===== config.mk =====
export PLATFORM = asap7
export DESIGN_NAME = irq_ctrl_flat
export DESIGN_NICKNAME = d
export VERILOG_FILES = /design/src/rtl/irq_ctrl_pkg.sv /design/src/rtl/wishbone_if.sv /design/src/rtl/irq_ctrl_prio_enc.sv /design/src/rtl/irq_ctrl.sv /design/src/flat_wrapper.sv
export SDC_FILE = /design/constraint.sdc
export NUM_CORES = 1
export LEC_CHECK = 0
export BUFFER_PORTS_ARGS = -buffer_cell BUFx2_ASAP7_75t_R
export CORE_MARGIN = 1
export CORE_UTILIZATION = 49
export CORNER = TC
export CTS_CLUSTER_DIAMETER = 8
export DETAILED_ROUTE_END_ITERATION = 16
export HOLD_SLACK_MARGIN = 5.0
export PLACE_DENSITY = 0.81
export SLEW_MARGIN = 20
export SYNTH_ARGS = -nofsm -noshare
export SYNTH_HDL_FRONTEND = slang
export SYNTH_SLANG_ARGS = --single-unit

===== constraint.sdc =====
# times in ps, capacitances in fF
create_clock -name clk_i -period 290 [get_ports clk_i]
set_input_delay 29 -clock clk_i [delete_from_list [all_inputs] [get_ports clk_i]]
set_output_delay 29 -clock clk_i [all_outputs]
set_load 1 [all_outputs]

===== src/rtl/irq_ctrl_pkg.sv =====
// irq_ctrl_pkg: register map, source slots and shared helpers
// for the external interrupt controller.
package irq_ctrl_pkg;

    localparam int NUM_IRQ_SRC = 8;
    localparam int IRQ_ID_W    = 5;

    localparam logic [2:0] IRQ_PENDING_OFF  = 3'd0;
    localparam logic [2:0] IRQ_ENABLE_OFF   = 3'd1;
    localparam logic [2:0] IRQ_EDGE_SEL_OFF = 3'd2;
    localparam logic [2:0] IRQ_CLAIM_OFF    = 3'd3;
    localparam logic [2:0] IRQ_COMPLETE_OFF = 3'd4;

    localparam int IRQ_SRC_UART_RX     = 0;
    localparam int IRQ_SRC_UART_TX     = 1;
    localparam int IRQ_SRC_UART_RXFIFO = 2;
    localparam int IRQ_SRC_UART_TXFIFO = 3;

    // Expand 4 byte selects into a 32-bit write mask.
    function automatic logic [31:0] sel_to_mask(input logic [3:0] sel);
        logic [31:0] m;
        for (int b = 0; b < 4; b++) begin
            m[b*8 +: 8] = {8{sel[b]}};
        end
        return m;
    endfunction

endpackage


===== src/rtl/wishbone_if.sv =====
// wishbone_if: pipelined Wishbone bundle with master and
// slave views; addr is a word address.
interface wishbone_if #(
    parameter int AW = 32,
    parameter int DW = 32
);
    logic            cyc;
    logic            stb;
    logic            we;
    logic [AW-1:0]   addr;
    logic [DW/8-1:0] sel;
    logic [DW-1:0]   wdata;
    logic [DW-1:0]   rdata;
    logic            ack;
    logic            stall;
    logic            err;
    logic            rty;

    modport MASTER (
        output cyc, stb, we, addr, sel, wdata,
        input  rdata, ack, stall, err, rty
    );

    modport SLAVE (
        input  cyc, stb, we, addr, sel, wdata,
        output rdata, ack, stall, err, rty
    );
endinterface


===== src/rtl/irq_ctrl_prio_enc.sv =====
// irq_prio_enc: lowest-index-wins priority encoder.
// id is index+1; id 0 means no request.
module irq_prio_enc
    import irq_ctrl_pkg::*;
#(
    parameter int NUM_SRC = NUM_IRQ_SRC
) (
    input  logic [NUM_SRC-1:0]  req,
    output logic                valid,
    output logic [IRQ_ID_W-1:0] id
);

    // Scan downwards so the lowest set index is written last.
    always_comb begin
        valid = |req;
        id    = '0;
        for (int i = NUM_SRC - 1; i >= 0; i--) begin
            if (req[i]) begin
                id = IRQ_ID_W'(i + 1);
            end
        end
    end

endmodule


===== src/rtl/irq_ctrl.sv =====
// irq_ctrl: Wishbone external interrupt controller with
// pending/enable/edge-select registers and claim/complete.
module irq_ctrl
    import irq_ctrl_pkg::*;
#(
    parameter int                 NUM_SRC      = NUM_IRQ_SRC,
    parameter logic [NUM_SRC-1:0] RST_EDGE_SEL = '0
) (
    input  logic               clk_i,
    input  logic               rst_i,
    wishbone_if.SLAVE          wb_if,
    input  logic [NUM_SRC-1:0] src_i,
    output logic               irq_o
);

    logic [NUM_SRC-1:0]  pending;
    logic [NUM_SRC-1:0]  enable;
    logic [NUM_SRC-1:0]  edge_sel;
    logic [NUM_SRC-1:0]  src_q;
    logic                busy;
    logic [IRQ_ID_W-1:0] claimed_id;
    logic                ack;
    logic [31:0]         rdata;

    logic                req;
    logic                rd;
    logic                wr;
    logic [2:0]          off;
    logic [NUM_SRC-1:0]  wmask;
    logic [NUM_SRC-1:0]  wbits;
    logic [NUM_SRC-1:0]  active;
    logic                act_valid;
    logic [IRQ_ID_W-1:0] act_id;
    logic                claim_ok;
    logic                complete_ok;
    logic [NUM_SRC-1:0]  claim_clr;
    logic [NUM_SRC-1:0]  w1c;
    logic [NUM_SRC-1:0]  rise;
    logic [NUM_SRC-1:0]  pend_next;
    logic [31:0]         rdata_d;
    logic                unused_bits;

    assign req   = wb_if.cyc & wb_if.stb;
    assign rd    = req & ~wb_if.we;
    assign wr    = req & wb_if.we;
    assign off   = wb_if.addr[2:0];
    assign wmask = NUM_SRC'(sel_to_mask(wb_if.sel));
    assign wbits = wb_if.wdata[NUM_SRC-1:0];

    assign wb_if.ack   = ack;
    assign wb_if.rdata = rdata;
    assign wb_if.stall = 1'b0;
    assign wb_if.err   = 1'b0;
    assign wb_if.rty   = 1'b0;

    assign unused_bits = ^{wb_if.addr, wb_if.wdata};

    assign active = pending & enable;

    irq_prio_enc #(
        .NUM_SRC (NUM_SRC)
    ) u_enc (
        .req   (active),
        .valid (act_valid),
        .id    (act_id)
    );

    assign claim_ok = rd & (off == IRQ_CLAIM_OFF)
                    & ~busy & act_valid;

    assign complete_ok = wr & (off == IRQ_COMPLETE_OFF)
                       & wb_if.sel[0] & busy
                       & (wb_if.wdata[IRQ_ID_W-1:0] == claimed_id);

    assign w1c = (wr & (off == IRQ_PENDING_OFF) & wb_if.sel[0])
               ? wbits : '0;

    assign rise = src_i & ~src_q;

    // One-hot clear for the source being claimed.
    always_comb begin
        claim_clr = '0;
        for (int i = 0; i < NUM_SRC; i++) begin
            claim_clr[i] = claim_ok
                         && (act_id == IRQ_ID_W'(i + 1));
        end
    end

    // Edge sources hold until cleared; a new edge beats a clear.
    // Level sources simply follow their line.
    assign pend_next =
        (edge_sel & (rise | (pending & ~(w1c | claim_clr))))
      | (~edge_sel & src_i);

    // Read data mux; zero outside read cycles.
    always_comb begin
        rdata_d = '0;
        if (rd) begin
            unique case (off)
                IRQ_PENDING_OFF:  rdata_d = 32'(pending);
                IRQ_ENABLE_OFF:   rdata_d = 32'(enable);
                IRQ_EDGE_SEL_OFF: rdata_d = 32'(edge_sel);
                IRQ_CLAIM_OFF:    rdata_d = claim_ok
                                          ? 32'(act_id) : '0;
                default:          rdata_d = '0;
            endcase
        end
    end

    // Bus response: one-cycle ack with registered data.
    always_ff @(posedge clk_i) begin
        if (rst_i) begin
            ack   <= 1'b0;
            rdata <= '0;
        end else begin
            ack   <= req;
            rdata <= rdata_d;
        end
    end

    // Source sampling and pending state.
    always_ff @(posedge clk_i) begin
        if (rst_i) begin
            src_q   <= '0;
            pending <= '0;
        end else begin
            src_q   <= src_i;
            pending <= pend_next;
        end
    end

    // Software-writable enable and edge-select registers.
    always_ff @(posedge clk_i) begin
        if (rst_i) begin
            enable   <= '0;
            edge_sel <= RST_EDGE_SEL;
        end else begin
            if (wr && off == IRQ_ENABLE_OFF) begin
                enable <= (enable & ~wmask) | (wbits & wmask);
            end
            if (wr && off == IRQ_EDGE_SEL_OFF) begin
                edge_sel <= (edge_sel & ~wmask)
                          | (wbits & wmask);
            end
        end
    end

    // Claim/complete handshake tracking the in-service source.
    always_ff @(posedge clk_i) begin
        if (rst_i) begin
            busy       <= 1'b0;
            claimed_id <= '0;
        end else if (claim_ok) begin
            busy       <= 1'b1;
            claimed_id <= act_id;
        end else if (complete_ok) begin
            busy       <= 1'b0;
        end
    end

    // Registered request to the core.
    always_ff @(posedge clk_i) begin
        if (rst_i) begin
            irq_o <= 1'b0;
        end else begin
            irq_o <= ~busy & (|active);
        end
    end

endmodule


===== src/flat_wrapper.sv =====
// flat-port wrapper written by rule: the top's interface ports become plain ports
module irq_ctrl_flat import irq_ctrl_pkg::*;
#(
    parameter int                 NUM_SRC      = NUM_IRQ_SRC,
    parameter logic [NUM_SRC-1:0] RST_EDGE_SEL = '0
)
  (clk_i, rst_i, src_i, irq_o, wb_if_cyc, wb_if_stb, wb_if_we, wb_if_addr, wb_if_sel, wb_if_wdata, wb_if_rdata, wb_if_ack, wb_if_stall, wb_if_err, wb_if_rty);
  wishbone_if wb_if_i ();
  input  logic clk_i;
  input  logic rst_i;
  input  logic [NUM_SRC-1:0] src_i;
  output logic irq_o;
  input wire logic [$bits(wb_if_i.cyc)-1:0] wb_if_cyc;
  input wire logic [$bits(wb_if_i.stb)-1:0] wb_if_stb;
  input wire logic [$bits(wb_if_i.we)-1:0] wb_if_we;
  input wire logic [$bits(wb_if_i.addr)-1:0] wb_if_addr;
  input wire logic [$bits(wb_if_i.sel)-1:0] wb_if_sel;
  input wire logic [$bits(wb_if_i.wdata)-1:0] wb_if_wdata;
  output wire logic [$bits(wb_if_i.rdata)-1:0] wb_if_rdata;
  output wire logic [$bits(wb_if_i.ack)-1:0] wb_if_ack;
  output wire logic [$bits(wb_if_i.stall)-1:0] wb_if_stall;
  output wire logic [$bits(wb_if_i.err)-1:0] wb_if_err;
  output wire logic [$bits(wb_if_i.rty)-1:0] wb_if_rty;
  assign wb_if_i.cyc = wb_if_cyc;
  assign wb_if_i.stb = wb_if_stb;
  assign wb_if_i.we = wb_if_we;
  assign wb_if_i.addr = wb_if_addr;
  assign wb_if_i.sel = wb_if_sel;
  assign wb_if_i.wdata = wb_if_wdata;
  assign wb_if_rdata = wb_if_i.rdata;
  assign wb_if_ack = wb_if_i.ack;
  assign wb_if_stall = wb_if_i.stall;
  assign wb_if_err = wb_if_i.err;
  assign wb_if_rty = wb_if_i.rty;
  irq_ctrl #(.NUM_SRC(NUM_SRC), .RST_EDGE_SEL(RST_EDGE_SEL)) u_core (.clk_i(clk_i), .rst_i(rst_i), .wb_if(wb_if_i), .src_i(src_i), .irq_o(irq_o));
endmodule

==> qor.yml, run 1 <==
io_pins: 118
synth_top_area_share_pct: 38.46
synth_compound_area_share_pct: 23.40
clkTransAtPathRegs_ps: 40
yosysMostFrequentCell: "DFFHQNx1"
reg2reg_setup_slack_ps: 31
placed_area_um2: 38.75
die_h_um: 10.53
skew_ps: 5.005
critPathMostFrequentCell: "NOR2x2"
drv_slew: 0
critical_path_class: "reg2reg"
row_count: 31
synth_common_cells: "47 x DFFHQNx1, 32 x BUFx2, 25 x NAND2x1, 23 x INVx1, 17 x OA211x2"
fin_util_pct: 58.54
slowest_delay_ps: 73
tightest_slew_ps: 90.49
setup_viol: 0
grt_pass1_vias: 2507
die-area_um2: 110.8
place_worst_setup_slack_ps: 34.88
grt_usage_pct: 8.006
yosys_warnings: 1
start_util_pct: 50.22
synth_fa_ha_area_share_pct: 0
maxCapViolCount: 0
clock.fmax_ghz: 3.865
worstHoldPathType: "in2reg"
worstSetupStartpointType: "register"
wirelength_um: 703
ys_seq_area_share_pct: 38.46
gp_congestion: 0.5830
synth_area_leaders: "DFFHQNx1 38%, BUFx2 6.5%, NAND2x1 6.1%"
grt_remaining_overflow: 0
r2r_cells: 5
fin_nets: 428
drive_gt1_share_pct: 44.25
die_x_um: 10.53
diodes: 0
postRouteAntennaNets: 0
r2r_start: "u_core.pending[0]$_SDFF_PP0_"
cellLeakagePower_nw: 35.84
synth_comb_area_leader: "simple AND/OR/NAND/NOR gates"
endpoint_kind: "register"
peakVddDrop_v: 0.001841
io_buffers: 34
synth-simple-area-share_pct: 23.90
fin_crit_sh_pct: 89.22
grt_pass1_wl_mm: 1.130
fin_area_um2: 41.54
syn2layout_area_growth_pct: 16.57
cpLargestDelayFamily: "compound AO/OA/AOI/OAI gates"
vias: 2645
dr.pass1.iters: 3
syn_area_per_cell_um2: 0.1282
core_area_um2: 70.96
numCtsBuffers: 5
arrival_ps: 303
min_period_ps: 258.7
cts_setup_buffers: 0
hold-path-endpoint: "u_core.wb_if.rdata[2]$_SDFF_PP0_"
synth-seq-cells: 47
synth_cell_types: 35
reg2reg_to: "u_core.claimed_id[3]$_SDFFE_PP0P_"
final.setup.tns_ps: 0
cts_max_path_buffers: 2
fin_ws_ps: 31.27
finalHoldViolCount: 0
ctsHoldBuffers: 28
critPathRequiredTime_ps: 334
drt_iter0_markers: 55
cts_resized: 0
grt_max_degree: 19
tritoncts: "done"
dpl.hpwl_um: 533.4
wire_per_inst_um: 1.715
synth_xor_area_share_pct: 1.800
min_from: "wb_if_stb"
cp_num_buf_inv: 0
synthFlopType: "DFFHQNx1"
clock_tree.root_cell: "BUFx2"
rsz0062_at_grt: "no"
syn_area_um2: 35.63
status: "completed"
drc: 0
p_per_area_nw_per_um2: 8066
hold_depth: 3
clk-insertion-delay-late_ps: 56
yosysTopAreaCell: "DFFHQNx1"
synth_cells: 278
synthArstFlopShare_pct: 0
cts_sinks: 47
avgViaCountPerCell: 6.451
htreeDepth: 2
maxSlewHeadroom_pct: 71.72
critPathMaxFanout: 8
critPathSlowestCell: "DFFHQNx1"
crit_chain: "OA222x2 -> AND4x1 -> NOR2x2 -> OA21x2 -> NOR2x2"
## per-layer routing
metal  routed length, um  GRT usage (%)  up-vias  part of all wire [%]
M4                    97          3.012       45                    14
M5                    32          3.021        0                   4.6
M3                   335          16.06      197                    48
M2                   237          16.93     1366                    34
M6                     0              0        0                     0
M7                     0              0        -                     0
M1                     -              -     1037                     -
## state kept, by name, indices dropped and copies added, names as in the netlist
| register | cells |
|---|---|
| u_core.busy | 1 |
| u_core.irq_o | 1 |
| u_core.edge_sel | 8 |
| u_core.wb_if.rdata | 8 |
| u_core.pending | 8 |
| u_core.src_q | 8 |
| u_core.claimed_id | 4 |
| u_core.enable | 8 |
| u_core.wb_if.ack | 1 |
## cells by family (layout without fill, tap and decap cells)
| family | Yosys count | in the layout |
|---|---|---|
| other cells | 1 | 27 |
| flops | 47 | 47 |
| buf+inv | 62 | 106 |
| xor+xnor | 4 | 4 |
| simple gates | 91 | 91 |
| compound gates | 73 | 73 |
## power breakdown
| group | total, mW | leakage [nW] | switching, mW | internal [mW] |
|---|---|---|---|---|
| Sequential | 0.196 | 10.4 | 0.00305 | 0.193 |
| Clock | 0.0923 | 0.682 | 0.0589 | 0.0334 |
| Combinational | 0.0463 | 24.7 | 0.0227 | 0.0236 |
## placed cells by master (no fill, tap or decap), types with 9 or more instances in the layout
| master | synthesis | routed |
|---|---|---|
| OA21x2 | 12 | 12 |
| BUFx3 | 0 | 10 |
| AOI21x1 | 11 | 11 |
| AND2x2 | 16 | 16 |
| INVx1 | 23 | 23 |
| NAND2x1 | 25 | 25 |
| DFFHQNx1 | 47 | 47 |
| TIELOx1 | 1 | 27 |
| NOR2x1 | 9 | 9 |
| OR3x1 | 11 | 11 |
| BUFx2 | 32 | 69 |
| OA211x2 | 17 | 17 |
| AO21x1 | 16 | 16 |
## metrics by stage
step                power, mW  hold slack, ps  std cells
floorplan              0.2384           36.29        304
global placement       0.2441           53.05        373
detailed placement     0.2445           53.33        373
CTS                    0.3354           5.211        409
global route           0.3433           6.714        410
finish                 0.3350           8.547        410
## area by class of cell
| class | count | area [um^2] |
|---|---|---|
| Fill cell | 388 | 29.42 |
| Multi-Input combinational cell | 168 | 17.50 |
| Sequential cell | 47 | 13.71 |
| Timing Repair Buffer | 74 | 5.613 |
| Tap cell | 62 | 1.808 |
| Tie cell | 27 | 1.181 |
| Inverter | 24 | 1.064 |
| Clock buffer | 8 | 0.6707 |
## how the worst max path moves through the flow
stage	start	end	slack [ps]	cells after the start
6_report	u_core.pending[0]$_SDFF_PP0_	u_core.claimed_id[3]$_SDFFE_PP0P_	31	5
3_3_place_gp	u_core.pending[0]$_SDFF_PP0_	u_core.claimed_id[2]$_SDFFE_PP0P_	38	5
4_1_cts	u_core.pending[0]$_SDFF_PP0_	u_core.claimed_id[3]$_SDFFE_PP0P_	34	5
5_1_grt	u_core.pending[0]$_SDFF_PP0_	u_core.claimed_id[3]$_SDFFE_PP0P_	26	5
2_1_floorplan	u_core.enable[2]$_SDFFE_PP0P_	u_core.claimed_id[2]$_SDFFE_PP0P_	42	5
3_5_place_dp	u_core.pending[0]$_SDFF_PP0_	u_core.claimed_id[2]$_SDFFE_PP0P_	35	5
## worst register-to-register path, stage by stage, from the launching register on
cell and delay, ps:
DFFHQNx1 73, OA222x2 50, AND4x1 48, NOR2x2 29, OA21x2 37, NOR2x2 10
No activity file was read; power rests on OpenSTA's default activity.
==> run 2, diff against run 1 <==
--- a/config.mk
+++ b/config.mk
@@ -5,7 +5,8 @@
 export SDC_FILE = /design/constraint.sdc
 export NUM_CORES = 1
 export LEC_CHECK = 0
-export BUFFER_PORTS_ARGS = -buffer_cell BUFx2_ASAP7_75t_R
+export ABC_CLOCK_PERIOD_IN_PS = 290
+export BUFFER_PORTS_ARGS = -buffer_cell BUFx4_ASAP7_75t_R
 export CORE_MARGIN = 1
 export CORE_UTILIZATION = 49
 export CORNER = TC
==> run 2 against run 1 <==
Register-to-register slack about the same. Die area did not move. Fmax shrank 0.16%.
==> qor.yml, run 2 (same netlist as run 1, synthesis figures left out) <==
clkTransAtPathRegs_ps: 38  # -3 ps
cts_resized: 0  # unchanged
endpoint_kind: "register"
finalHoldViolCount: 0  # unchanged
cellLeakagePower_nw: 36.93  # +3.0%
rsz0062_at_grt: "no"
htreeDepth: 2  # unchanged
cts_max_path_buffers: 2  # unchanged
cts_sinks: 47  # unchanged
core_area_um2: 70.96  # unchanged
wire_per_inst_um: 1.684  # -1.8%
drt_iter0_markers: 50  # -9.1%
final_cell_mix: "47 x DFFHQNx1, 34 x BUFx4, 27 x TIELOx1"
fin_util_pct: 58.25  # -0.29 points
peakVddDrop_v: 0.002065  # +12%
grt_pass1_vias: 2345  # -6.5%
die-area_um2: 110.8  # unchanged
diodes: 0  # unchanged
status: "completed"
die_h_um: 10.53  # unchanged
min_from: "wb_if_wdata[3]"
drv_slew: 0  # unchanged
postRouteAntennaNets: 0  # unchanged
grt_remaining_overflow: 0  # unchanged
vias: 2573  # -2.7%
layout_commonest_cell: "DFFHQNx1"
placed_area_um2: 39.66  # +2.3%
grt_pass1_wl_mm: 1.079  # -4.5%
reg2reg_to: "u_core.claimed_id[2]$_SDFFE_PP0P_"
fin_nets: 415  # -3.0%
setup_viol: 0  # unchanged
worstSetupStartpointType: "register"
maxCapViolCount: 0  # unchanged
p_per_area_nw_per_um2: 7722  # -4.3%
tritoncts: "done"
io_buffers: 34  # unchanged
dr.pass1.iters: 4  # +1
wirelength_um: 665  # -5.4%
drive_gt1_share_pct: 41.74  # -2.5 points
grt_max_degree: 19  # unchanged
gp_congestion: 0.5655  # -3.0%
drc: 0  # unchanged
critical_path_class: "reg2reg"
die_x_um: 10.53  # unchanged
avgViaCountPerCell: 6.514  # +0.97%
start_util_pct: 50.22  # unchanged
row_count: 31  # unchanged
totalPowerFinal_mw: 0.3192  # -4.7%
fin_crit_sh_pct: 89.36  # +0.14 points
syn2layout_area_growth_pct: 16.00
reg2reg_setup_slack_ps: 31  # about the same
dpl.hpwl_um: 503  # -5.7%
clock.fmax_ghz: 3.859  # -0.16%
critPathMaxFanout: 8  # unchanged
min_period_ps: 259.1  # +0.4029 ps
fin_area_um2: 41.33  # -0.49%
final.setup.tns_ps: 0  # unchanged
hold_depth: 3  # unchanged
clk-insertion-delay-late_ps: 55  # -2 ps
critPathRequiredTime_ps: 333  # about the same
worstHoldPathType: "in2reg"
grt_usage_pct: 7.582  # -0.42 points
r2r_cells: 5  # unchanged
arrival_ps: 302  # about the same
skew_ps: 4.673  # -0.3325 ps
io_pins: 118  # unchanged
numCtsBuffers: 5  # unchanged
clock_tree.root_cell: "BUFx2"
tightest_slew_ps: 96.22  # +5.730 ps
maxSlewHeadroom_pct: 69.93  # -1.8 points
cts_setup_buffers: 0  # unchanged
r2r_start: "u_core.pending[0]$_SDFF_PP0_"
hold-path-endpoint: "u_core.pending[3]$_SDFF_PP0_"
## run 2: area by class of cell
cell class	instances	area, um^2
fillers	384	29.63
multi-input cells	168	17.50
flip-flops and latches	47	13.71
repair buffers	61	5.642
well taps	62	1.808
tie cells	27	1.181
inverters	24	1.064
clock buffers	6	0.4374
## run 2: stage by stage
step | instances | hold WS (ps) | setup WS [ps]
after floorplan | 304 | 36.29 | 41.81
after global placement | 372 | 60.95 | 37.57
after detailed placement | 372 | 61.21 | 37.40
after CTS | 394 | 5.508 | 33.87
after global routing | 395 | 5.450 | 25.88
final | 395 | 6.353 | 30.86
## run 2: report_power, final
part           internal (mW)  leakage [nW]  switching, mW
Sequential             0.193          10.4        0.00306
Clock                 0.0212         0.409         0.0551
Combinational         0.0244          26.1         0.0220
## run 2: worst max-delay path by stage
stage | cells after the start | startpoint | to
final | 5 | u_core.pending[0]$_SDFF_PP0_ | u_core.claimed_id[2]$_SDFFE_PP0P_
after global placement | 5 | u_core.pending[0]$_SDFF_PP0_ | u_core.claimed_id[2]$_SDFFE_PP0P_
after floorplan | 5 | u_core.enable[2]$_SDFFE_PP0P_ | u_core.claimed_id[2]$_SDFFE_PP0P_
after detailed placement | 5 | u_core.pending[0]$_SDFF_PP0_ | u_core.claimed_id[2]$_SDFFE_PP0P_
after CTS | 5 | u_core.pending[0]$_SDFF_PP0_ | u_core.claimed_id[2]$_SDFFE_PP0P_
after global routing | 5 | u_core.pending[0]$_SDFF_PP0_ | u_core.claimed_id[2]$_SDFFE_PP0P_
## run 2: critical path: stages (launching register included)
cell      delay, ps
DFFHQNx1         71
OA222x2          50
AND4x1           48
NOR2x2           28
NAND2x1          21
OA211x2          28
## run 2: repair_timing
item                                   4_1_cts  5_1_grt
hold buffers                                16        1
setup endpoints to repair                    0        0
endpoints found under the hold margin       17        1
## run 2: metal layers
| metal | GRT usage (%) | routed length [um] | part of all wire (%) |
|---|---|---|---|
| M7 | 0 | 0 | 0 |
| M6 | 0 | 0 | 0 |
| M5 | 2.906 | 33 | 5.0 |
| M4 | 3.012 | 90 | 14 |
| M3 | 13.80 | 292 | 44 |
| M2 | 17.51 | 248 | 37 |
==> run 3, diff against run 2 <==
--- a/config.mk
+++ b/config.mk
@@ -5,15 +5,15 @@
 export SDC_FILE = /design/constraint.sdc
 export NUM_CORES = 1
 export LEC_CHECK = 0
-export ABC_CLOCK_PERIOD_IN_PS = 290
+export ABC_CLOCK_PERIOD_IN_PS = 220
 export BUFFER_PORTS_ARGS = -buffer_cell BUFx4_ASAP7_75t_R
 export CORE_MARGIN = 1
-export CORE_UTILIZATION = 49
+export CORE_UTILIZATION = 45
 export CORNER = TC
 export CTS_CLUSTER_DIAMETER = 8
 export DETAILED_ROUTE_END_ITERATION = 16
 export HOLD_SLACK_MARGIN = 5.0
-export PLACE_DENSITY = 0.81
+export PLACE_DENSITY = 0.79
 export SLEW_MARGIN = 20
 export SYNTH_ARGS = -nofsm -noshare
 export SYNTH_HDL_FRONTEND = slang
==> constraint.sdc (replaced) <==
# times in ps, capacitances in fF
create_clock -name clk_i -period 220 [get_ports clk_i]
set_input_delay 22 -clock clk_i [delete_from_list [all_inputs] [get_ports clk_i]]
set_output_delay 22 -clock clk_i [all_outputs]
set_load 1 [all_outputs]
==> run 3 against run 2 <==
The flow now finishes with violations (negative setup slack). Final cell count increased by 12%. Highest routed layer unchanged. Fmax is 7.0% higher. Die area increased by 7.2%. Flip-flop and latch count is the same. Power grew 44%. Clock skew grew 0.84 ps. Sequential share of layout area fell by 3.1 points. Largest cell class unchanged.
==> qor.yml, run 3 (same netlist as run 1, synthesis figures left out) <==
status: "finished, violations left"
violations: "negative setup slack"
tritoncts: "done"
cp_num_buf_inv: 0  # unchanged
layout_commonest_cell: "DFFHQNx1"
postRouteAntennaNets: 0  # unchanged
start_util_pct: 46.57  # -3.6 points
worstHoldPathType: "in2reg"
row_count: 32  # +3.2%
tightest_slew_ps: 91.79  # -4.425 ps
post-place-cells: 399  # +7.3%
io_pins: 118  # unchanged
crit_chain: "OA222x2 -> AND4x2 -> NOR2x2 -> OR2x2 -> AOI21x1"
grt_remaining_overflow: 0  # unchanged
grt_use_m4_pct: 2.374  # -0.64 points
peakVddDrop_v: 0.003021  # +46%
maxCapViolCount: 0  # unchanged
numCtsBuffers: 5  # unchanged
fin_ws_ps: -22.19  # -53.05 ps
critPathSlowestCell: "DFFHQNx1"
clock.fmax_ghz: 4.129  # +7.0%
critPathRequiredTime_ps: 261  # -72 ps
wirelength_um: 711  # +6.9%
slowest_delay_ps: 71  # about the same
clock_tree.root_cell: "BUFx2"
die-area_um2: 118.8  # +7.2%
htreeDepth: 2  # unchanged
wire_per_inst_um: 1.609  # -4.5%
setup_viol: 16  # +16
fin_util_pct: 59.53  # +1.3 points
skew_ps: 5.512  # +0.8395 ps
drive_gt1_share_pct: 49.47  # +7.7 points
min_period_ps: 242.2  # -16.95 ps
n_fill_cell: 425  # +11%
die_x_um: 10.90  # +3.5%
arrival_ps: 283  # -19 ps
core_area_um2: 76.52  # +7.8%
dpl.hpwl_um: 543  # +8.0%
hold_ws_ps: 8.589  # +2.236 ps
seq_area_um2: 13.71  # unchanged
fin_nets: 458  # +10%
worstSetupStartpointType: "register"
totalPowerFinal_mw: 0.4593  # +44%
cts_sinks: 47  # unchanged
maxSlewHeadroom_pct: 71.31  # +1.4 points
cellLeakagePower_nw: 44.23  # +20%
grt_max_degree: 17  # -2
diodes: 0  # unchanged
syn2layout_area_growth_pct: 27.82
drc: 0  # unchanged
cpLargestDelayFamily: "simple AND/OR/NAND/NOR gates"
drt_iter0_markers: 46  # -8.0%
critPathMaxFanout: 8  # unchanged
place_worst_setup_slack_ps: -17.22  # -54.63 ps
use_m2_pct: 17.52  # about the same
clkTransAtPathRegs_ps: 41  # +4 ps
fin_area_um2: 45.55  # +10%
multiInputGateArea_um2: 17.51  # about the same
final_cell_mix: "47 x DFFHQNx1, 36 x BUFx2, 36 x BUFx3"
drv_slew: 0  # unchanged
vias: 2762  # +7.3%
placed_area_um2: 42.09  # +6.1%
grt.busiest_layer: "M2"
grt_pass1_wl_mm: 1.182  # +9.5%
endpoint_kind: "register"
final.setup.tns_ps: -212.3  # -212.3 ps
gp_congestion: 0.5499  # -2.8%
grt_usage_pct: 7.558  # -0.023 points
dr.pass1.iters: 2  # -2
p_per_area_nw_per_um2: 10080  # +31%
grt_pass1_vias: 2600  # +11%
instances_no_fill: 442  # +12%
clk-insertion-delay-late_ps: 56  # about the same
io_buffers: 34  # unchanged
rsz0062_at_grt: "yes"
die_h_um: 10.90  # +3.5%
cts_max_path_buffers: 2  # unchanged
avgViaCountPerCell: 6.249  # -4.1%
fin_crit_sh_pct: 110.1  # +21 points
use_m3_pct: 14.52  # +0.71 points
critical_path_class: "reg2reg"
finalHoldViolCount: 0  # unchanged
## run 3: cell count changes in the layout (fill, tap and decap cells not counted)
cell / change
AND4x1: -1
AND4x2: +1
BUFx10: +1
BUFx2: +13
BUFx3: +27
BUFx6f: +4
INVx1: -2
INVx2: +1
INVx3: +1
## run 3: final cells by class
class	instances	area share, %
tie	27	2.593
tap	64	4.097
sequential	47	30.09
multi-input combinational	168	38.44
inverter	24	2.433
clock buffer	8	1.569
timing repair buffer	104	20.77
## run 3: timing repair
action	in CTS	in global routing
pin swaps	12	7
hold buffers	27	2
resized for setup	1	3
hold endpoints to repair	34	3
setup endpoints to repair	16	17
cloned	0	0
setup buffers	3	3
## run 3: power breakdown
group          total, mW  leakage (nW)  switching [mW]  internal, mW
Sequential         0.259          10.4         0.00371         0.255
Clock              0.128         0.784          0.0772        0.0511
Combinational     0.0725          33.0          0.0317        0.0408
Total              0.459          44.2           0.113         0.347
## run 3: per-layer routing
layer | routed length, um | part of all wire [%]
M7 | 0 | 0
M6 | 0 | 0
M5 | 27 | 3.8
M4 | 94 | 13
M3 | 323 | 45
M2 | 266 | 37
## run 3: worst register-to-register path, delay by kind of cell, from the launching register on
kind	cells	stage delay [ps]
AO/OA/AOI/OAI	2	59
flip-flops	1	71
AND/OR/NAND/NOR	3	97
## run 3: worst paths after layout
check / start / end / slack [ps] / cells after the start
max: u_core.pending[2]$_SDFF_PP0_ / u_core.claimed_id[0]$_SDFFE_PP0P_ / -22 / 5
min: wb_if_wdata[6] / u_core.pending[6]$_SDFF_PP0_ / 9 / 4
max reg2reg: u_core.pending[2]$_SDFF_PP0_ / u_core.claimed_id[0]$_SDFFE_PP0P_ / -22 / 5
min reg2reg: u_core.src_q[0]$_SDFF_PP0_ / u_core.pending[0]$_SDFF_PP0_ / 71 / 2
